File: src/rtl/game_pkg.sv
// Shared definitions for the fighting-game blocks: state encoding, field
// widths and the saturating health decrement. The controller, display,
// LED and sprite blocks all import this package.
package game_pkg;

  localparam int GAME_STATE_W = 3;
  localparam int HEALTH_W     = 3;
  localparam int SECS_W       = 7;

  typedef enum logic [GAME_STATE_W-1:0] {
    S_IDLE      = 3'd0,
    S_COUNTDOWN = 3'd1,
    S_FIGHT     = 3'd2,
    S_P1_WIN    = 3'd3,
    S_P2_WIN    = 3'd4,
    S_EQ        = 3'd5
  } game_state_e;

  // One hit removes one health point; an empty bar stays empty.
  function automatic logic [HEALTH_W-1:0] health_dec(input logic [HEALTH_W-1:0] h);
    return (h == '0) ? h : h - HEALTH_W'(1);
  endfunction

endpackage

File: src/rtl/sec_tick_gen.sv
// One-second strobe generator. Counts 0..CLK_HZ-1 and raises tick for the
// single cycle in which the counter sits at its last value, so the strobe
// lands on the edge where the count wraps. clr restarts a full second.
// CLK_HZ must be at least 2.
module sec_tick_gen #(
  parameter int CLK_HZ = 50000000
) (
  input  logic clk,
  input  logic rst,
  input  logic clr,
  output logic tick
);

  localparam int CNT_W = (CLK_HZ > 2) ? $clog2(CLK_HZ) : 1;
  localparam logic [CNT_W-1:0] CNT_LAST = CNT_W'(CLK_HZ - 1);
  localparam logic [CNT_W-1:0] CNT_PRE  = CNT_W'(CLK_HZ - 2);

  logic [CNT_W-1:0] cnt;

  // Free-running second counter with a registered strobe at the wrap value.
  always_ff @(posedge clk) begin
    if (rst || clr) begin
      cnt  <= '0;
      tick <= 1'b0;
    end else begin
      cnt  <= (cnt == CNT_LAST) ? '0 : cnt + CNT_W'(1);
      tick <= (cnt == CNT_PRE);
    end
  end

endmodule

File: src/rtl/match_controller.sv
// Top-level match sequencer: IDLE -> COUNTDOWN -> FIGHT -> result -> IDLE.
// Owns both health counters and the seconds-remaining display value.
// Build option: define MATCH_TIMEOUT_EN to enable the FIGHT time limit;
// without it a fight ends only on a knockout and secs_left stays 0.
module match_controller
  import game_pkg::*;
#(
  parameter int CLK_HZ      = 50000000,
  parameter int COUNTDOWN_S = 3,
  parameter int FIGHT_S     = 99,
  parameter int RESULT_S    = 5,
  parameter int MAX_HEALTH  = 3
) (
  input  logic                    clk,
  input  logic                    rst,
  input  logic                    start,
  input  logic                    p1_hit,
  input  logic                    p2_hit,
  output logic [GAME_STATE_W-1:0] game_state,
  output logic [HEALTH_W-1:0]     p1_health,
  output logic [HEALTH_W-1:0]     p2_health,
  output logic [SECS_W-1:0]       secs_left,
  output logic                    tick
);

  localparam logic [HEALTH_W-1:0] HP_FULL = HEALTH_W'(MAX_HEALTH);

  game_state_e         state, nxt_state;
  logic [HEALTH_W-1:0] nxt_p1, nxt_p2, hit_p1, hit_p2;
  logic [SECS_W-1:0]   nxt_secs;
  logic                last_sec;
  logic                clr;

  assign game_state = state;
  assign last_sec   = tick && (secs_left == SECS_W'(1));
  // Every state entry restarts the second counter so the first second is full.
  assign clr        = (nxt_state != state);

  sec_tick_gen #(.CLK_HZ(CLK_HZ)) u_tick (
    .clk  (clk),
    .rst  (rst),
    .clr  (clr),
    .tick (tick)
  );

  // Next-state, health and countdown decisions for the coming edge.
  always_comb begin
    nxt_state = state;
    nxt_p1    = p1_health;
    nxt_p2    = p2_health;
    nxt_secs  = secs_left;
    hit_p1    = p1_hit ? health_dec(p1_health) : p1_health;
    hit_p2    = p2_hit ? health_dec(p2_health) : p2_health;
    case (state)
      S_IDLE: begin
        if (start) begin
          nxt_state = S_COUNTDOWN;
          nxt_secs  = SECS_W'(COUNTDOWN_S);
          nxt_p1    = HP_FULL;
          nxt_p2    = HP_FULL;
        end
      end
      S_COUNTDOWN: begin
        if (last_sec) begin
          nxt_state = S_FIGHT;
`ifdef MATCH_TIMEOUT_EN
          nxt_secs  = SECS_W'(FIGHT_S);
`else
          nxt_secs  = '0;
`endif
        end else if (tick) begin
          nxt_secs = secs_left - SECS_W'(1);
        end
      end
      S_FIGHT: begin
        nxt_p1 = hit_p1;
        nxt_p2 = hit_p2;
        // Knockout is judged on post-hit values and beats a same-cycle timeout.
        if (hit_p1 == '0 && hit_p2 == '0) begin
          nxt_state = S_EQ;
          nxt_secs  = SECS_W'(RESULT_S);
        end else if (hit_p1 == '0) begin
          nxt_state = S_P2_WIN;
          nxt_secs  = SECS_W'(RESULT_S);
        end else if (hit_p2 == '0) begin
          nxt_state = S_P1_WIN;
          nxt_secs  = SECS_W'(RESULT_S);
        end
`ifdef MATCH_TIMEOUT_EN
        else if (last_sec) begin
          nxt_secs = SECS_W'(RESULT_S);
          if (hit_p1 > hit_p2)      nxt_state = S_P1_WIN;
          else if (hit_p1 < hit_p2) nxt_state = S_P2_WIN;
          else                      nxt_state = S_EQ;
        end else if (tick) begin
          nxt_secs = secs_left - SECS_W'(1);
        end
`endif
      end
      S_P1_WIN, S_P2_WIN, S_EQ: begin
        if (last_sec) begin
          nxt_state = S_IDLE;
          nxt_secs  = '0;
        end else if (tick) begin
          nxt_secs = secs_left - SECS_W'(1);
        end
      end
      default: begin
        nxt_state = S_IDLE;
        nxt_secs  = '0;
      end
    endcase
  end

  // Registered match state, healths and seconds display.
  always_ff @(posedge clk) begin
    if (rst) begin
      state     <= S_IDLE;
      p1_health <= HP_FULL;
      p2_health <= HP_FULL;
      secs_left <= '0;
    end else begin
      state     <= nxt_state;
      p1_health <= nxt_p1;
      p2_health <= nxt_p2;
      secs_left <= nxt_secs;
    end
  end

endmodule
File: config.mk
export PLATFORM = ihp-sg13g2
export DESIGN_NAME = match_controller
export DESIGN_NICKNAME = d
export VERILOG_FILES = /design/src/rtl/game_pkg.sv /design/src/rtl/sec_tick_gen.sv /design/src/rtl/match_controller.sv
export SDC_FILE = /design/constraint.sdc
export NUM_CORES = 1
export LEC_CHECK = 0
export BUFFER_PORTS_ARGS = -buffer_cell sg13g2_buf_2
export CAP_MARGIN = 15
export CORE_MARGIN = 20
export CORE_UTILIZATION = 59
export CTS_CLUSTER_DIAMETER = 50
export CTS_CLUSTER_SIZE = 8
export DETAILED_ROUTE_END_ITERATION = 16
export PLACE_DENSITY = 0.86
export SYNTH_ARGS = -nofsm -noshare
export SYNTH_HDL_FRONTEND = slang
export SYNTH_SLANG_ARGS = --single-unit
File: constraint.sdc
create_clock -name clk -period 1.4 [get_ports clk]
set_input_delay 0.21 -clock clk [delete_from_list [all_inputs] [get_ports clk]]
set_output_delay 0.21 -clock clk [all_outputs]
set_load 0.005 [all_outputs]
=== After elaboration in Yosys (flattened, before gate mapping) ===
Index checks and enable logic that the tools add are counted.

* Input port bits: 5
* Logic and storage cells: 57
* Register bits after elaboration: 43
* Output and inout port bits: 17

* Reductions and logical operators: 14
* Equal/unequal tests: 12
* Add/subtract/negate cells: 4
* Mux-type cells: 21

{| class="wikitable"
|+ Operator list
! kind !! number
|-
| equality test 26 bit (second input constant) || 2
|-
| two-way mux 7 bit || 6
|-
| two-way mux 3 bit || 11
|-
| adder 26 x 1 -> 26 bit (second input constant) || 1
|-
| one-hot mux 7 bit (3 select lines) || 1
|-
| logical NOT 3 bit || 5
|-
| one-hot mux 3 bit (2 select lines) || 2
|-
| one-hot mux 3 bit (4 select lines) || 1
|-
| equality test 7 x 1 -> 1 bit (second input constant) || 1
|-
| subtractor 7 x 1 -> 7 bit (second input constant) || 1
|-
| equality test 3 x 2 -> 1 bit (second input constant) || 2
|-
| equality test 3 bit (second input constant) || 2
|-
| subtractor 3 x 1 -> 3 bit (second input constant) || 2
|-
| inequality test 4 bit (second input constant) || 1
|-
| OR reduction 4 bit || 1
|-
| equality test 3 x 1 -> 1 bit (second input constant) || 1
|-
| inequality test 3 x 1 -> 1 bit (second input constant) || 1
|-
| inequality test 3 bit || 1
|-
| AND reduction 3 bit || 1
|-
| OR reduction 3 bit || 1
|-
| logical AND 1 bit || 2
|-
| inequality test 2 bit (second input constant) || 1
|-
| AND reduction 2 bit || 1
|-
| nonzero test 2 bit || 1
|-
| 2 further kinds || 2
|}

=== Depth between registers and ports, before layout ===
* Word-level depth: 11
* Mapped depth: 8
* Mapped depth without buffers: 5

=== Hierarchy ===
From an unflattened synthesis, not the netlist that was laid out.

* Cell total of the unflattened synthesis: 288
* Area, all modules: 4,512.3 µm²

{| class="wikitable"
|+ By module, submodules not included
! module !! area each (µm²) !! cells an instance !! instances !! sequential area each (µm²)
|-
| sec_tick_gen || 2,645.4 || 152 || 1 || 1,322.7
|-
| match_controller || 1,866.9 || 136 || 1 || 783.8
|}

=== Worst setup path before layout ===
Ideal clock, no wire load.

* Kind: reg2reg
* From: reg u_tick.cnt[3]
* To: reg u_tick.cnt[7]
* Path buffers: 2
* Path slack: 0.212 ns
* Stages on the path, launching flop included: 8
* Clock period less this slack: 1.188 ns
* Data required time: 1.281 ns
* Library setup time: 0.119 ns
* Data arrival time: 1.069 ns
* Path through: dfrbpq_1 > nand3_1 > nor4_2 > nand4_1 > nand3b_1 > buf_8 > buf_16 > nor2_2

* Longest elaborated chain between the ends: 2
* Elaborated cells between the ends (all ways): 3
* Those cells by class: add/sub: 1; eq/ne: 1; reduce/logical: 1

{| class="wikitable"
|+ RTL lines
! what !! line !! text
|-
| from (decl) || sec_tick_gen.sv:18 || <nowiki>logic [CNT_W-1:0] cnt;</nowiki>
|-
| from (signal assigned) || sec_tick_gen.sv:26 || <nowiki>cnt <= (cnt == CNT_LAST) ? '0 : cnt + CNT_W'(1);</nowiki>
|-
| parallel branches: the longest is 2 deep, another holds adder 26 x 1 -> 26 bit || n/a ||
|}

Parallel ways; which one is timed is not known.
A chain may end at the register's enable or synchronous reset.

=== Final worst setup path ===
* From: reg u_tick.cnt[3]
* To: reg u_tick.cnt[15]

The elaborated chain is that of the path after synthesis.

==> metrics.cfg <==
[detailed_routing]
vias = 1972
drc_errors = 0
wl_mm = 6.88
drt-vias-per-instance = 5.70
drtPass1Iterations = 4
drt_iter0_markers = 105
ant_nets = 0
avgRoutedWirePerCell_microns = 19.9

[sta]
worst_pin_slew_ns = 0.315
drv_slew = 0
setup_ws_ns = 0.113
min_period_ns = 1.29
clock_skew_ns = 0.00681
rsz0062_at_grt = false
tns_ns = 0
hold_violations = 0
drv_fanout = 0
post-route-period-util_pct = 91.9
relSlewSlack_pct = 87.4
max_freq_mhz = 777
setup_viol_count_final = 0

[finish]
regArea_sq_um = 2110
areaGrowthSynthToFinish_pct = 15.1
fill_cells = 311
multi_input_comb_area_sq_um = 2000
drive_above_1_share_pct = 14.2
nets = 348
antenna-diode-count = 0

[clock_tree]
root_buffer = buf_4
path_clk_slew_ns = 0.05
worstSkewPairLatency_ns = 0.23
clock_sinks = 43
ctsResizeCount = 0
cts_buffer_depth = 2
cts_buffers = 9
cts_hold_buf = 0
cts_max_level = 3
cts_setup_buffers = 0
cts_tree = built

[global_routing]
antenna_found_initial = 0
grt_pass1_vias = 1944
grt_usage_pct = 6.20
grt_max_degree = 9
grt-ovfl-total = 0
grt_pass1_wl_mm = 11.1

[die]
die_h_microns = 126
core_area_sq_um = 6740
ios = 22
row_count = 21
tap_cells = 0
die_x_microns = 126
dieArea_sq_um = 15800
start_util_pct = 64.0

[placement]
portBuffers = 21
hpwlAfterDp_mm = 5.22
place_worst_setup_slack_ns = 0.0766
place.gp.congestion = 0.479

[yosys]
synth-seq-area-share_pct = 48.8
ys_warn_count = 1
syn_inst = 262
ys_seq_elements = 43
syn_area_sq_um = 4320
ys_types = 33
ys.flop_type = dfrbpq_1
syn-mean-instance-area_sq_um = 16.5
yosysTopAreaCell = dfrbpq_1
netlist_top_cells_area = dfrbpq_1, nor2_1, xor2_1
yosys.area.top_type_share_pct = 48.8

[power_and_ir_drop]
p_leak_nw = 131
ir_worst_vdd_uv = 3630
fin_total_pwr_mw = 2.38
power_density_nw_per_um2 = 479

[min_path]
hold_depth = 3
hold_path_end = p1_health[0]
hp-start = rst
hold_path.class = input pin to flop

[worst_setup_path]
crit_slowest_cell = nor4_2
end_kind = flop
crit_chain = nand3_1 > buf_1 > nor4_2 > nand4_1 > xor2_1 > nor2_1
crit_type = flop to flop
rr_worst_depth = 6
crit_required_ns = 1.50
r2r_end = u_tick.cnt[15]
r2r_slack_ns = 0.11
path_max_fanout = 4
cp_num_buf_inv = 1
crit_arrival_ns = 1.39
start_kind = flop
critPathMaxStageDelay_ns = 0.23
path_delay_family = simple AND/OR/NAND/NOR gates
timing.rr.start = u_tick.cnt[3]

[status]
outcome = finished, final reports clean

[job]
drv_cap = 0

## per-stage QoR
step	hold WS (ns)	util [%]	instance area, sq um	cells
6_report	0.189	73.7	4970	346
5_1_grt	0.184	73.7	4970	346
4_1_cts	0.179	73.7	4970	346
3_5_place_dp	0.299	71.3	4810	332
3_3_place_gp	0.285	71.3	4810	332
2_1_floorplan	0.277	-	4620	304
## synth_stat cells, types with 5 or more instances
| cell | instances |
|---|---|
| nor3_1 | 6 |
| nor4_1 | 5 |
| nor2_1 | 35 |
| and2_1 | 7 |
| a21oi_1 | 13 |
| nor2_2 | 11 |
| xnor2_1 | 10 |
| nand4_1 | 12 |
| nand3_1 | 11 |
| nand2b_1 | 9 |
| xor2_1 | 16 |
| dfrbpq_1 | 43 |
| a221oi_1 | 6 |
| o21ai_1 | 7 |
| nand2_1 | 21 |
| inv_1 | 16 |
## how the worst max path moves through the flow
| stage | startpoint | end | cells past startpoint |
|---|---|---|---|
| after CTS | u_tick.cnt[12] | u_tick.cnt[18] | 6 |
| after floorplan | u_tick.cnt[3] | u_tick.cnt[7] | 7 |
| after detailed placement | u_tick.cnt[12] | u_tick.cnt[18] | 6 |
| after global routing | u_tick.cnt[13] | u_tick.cnt[17] | 6 |
| final | u_tick.cnt[3] | u_tick.cnt[15] | 6 |
| after global placement | p2_hit | u_tick.cnt[18] | 7 |
## report_power, final
group	internal, mW	switching (mW)	total, mW
combinational	0.0629	0.0953	0.158
sequential	1.68	0.0204	1.70
clock	0.247	0.277	0.525
## logic make-up (layout without fill, tap and decap cells)
| group | count (synthesis) | count (layout) | synth area share (%) |
|---|---|---|---|
| xor gates and xnor gates | 26 | 26 | 8.74 |
| DFF | 43 | 43 | 48.8 |
| other | 1 | 43 | 0.168 |
| and+or+nand+nor | 134 | 134 | 28.9 |
| muxes | 2 | 2 | 0.840 |
| buffers and inverters | 24 | 66 | 4.71 |
| AOI/OAI and AO/OA | 32 | 32 | 7.90 |
## worst register-to-register path, stage delays in order (launching register included)
cell and delay, ns:
dfrbpq_1 0.21, nand3_1 0.20, buf_1 0.17, nor4_2 0.23, nand4_1 0.18, xor2_1 0.12
nor2_1 0.05
## flip-flops by register name (all words and copies together), names as in the netlist
register	flops
u_tick.tick	1
p1_health	3
game_state	3
u_tick.cnt	26
p2_health	3
secs_left	7
## area by class of cell
cell class	instances	area share, %
Clock buffer	9	2.63
Clock inverter	5	0.548
Inverter	16	1.75
Multi-Input combinational cell	194	40.3
Sequential cell	43	42.4
Tie cell	43	6.28
Timing Repair Buffer	36	6.13
## cell usage in the layout, fill, tap and decap left out, drive strengths merged, types with 4 or more instances in the layout
cell     n
tiehi   43
a21oi   13
and2     7
a21o     4
xor2    16
nor3     8
dfrbpq  43
nor4     8
nand2b   9
nand3   11
nor2    46
nand2   21
o21ai    7
xnor2   10
inv     21
nand4   12
a221oi   6
buf     45
## routing by layer
layer / GRT usage, % / wire (microns) / vias to the layer above
Metal1: - / - / 1051
Metal5: 0 / 0 / -
Metal3: 9.04 / 2870 / 69
Metal4: 0.209 / 409 / 0
Metal2: 16.5 / 3600 / 852
Power figures use the tool's default switching activity.
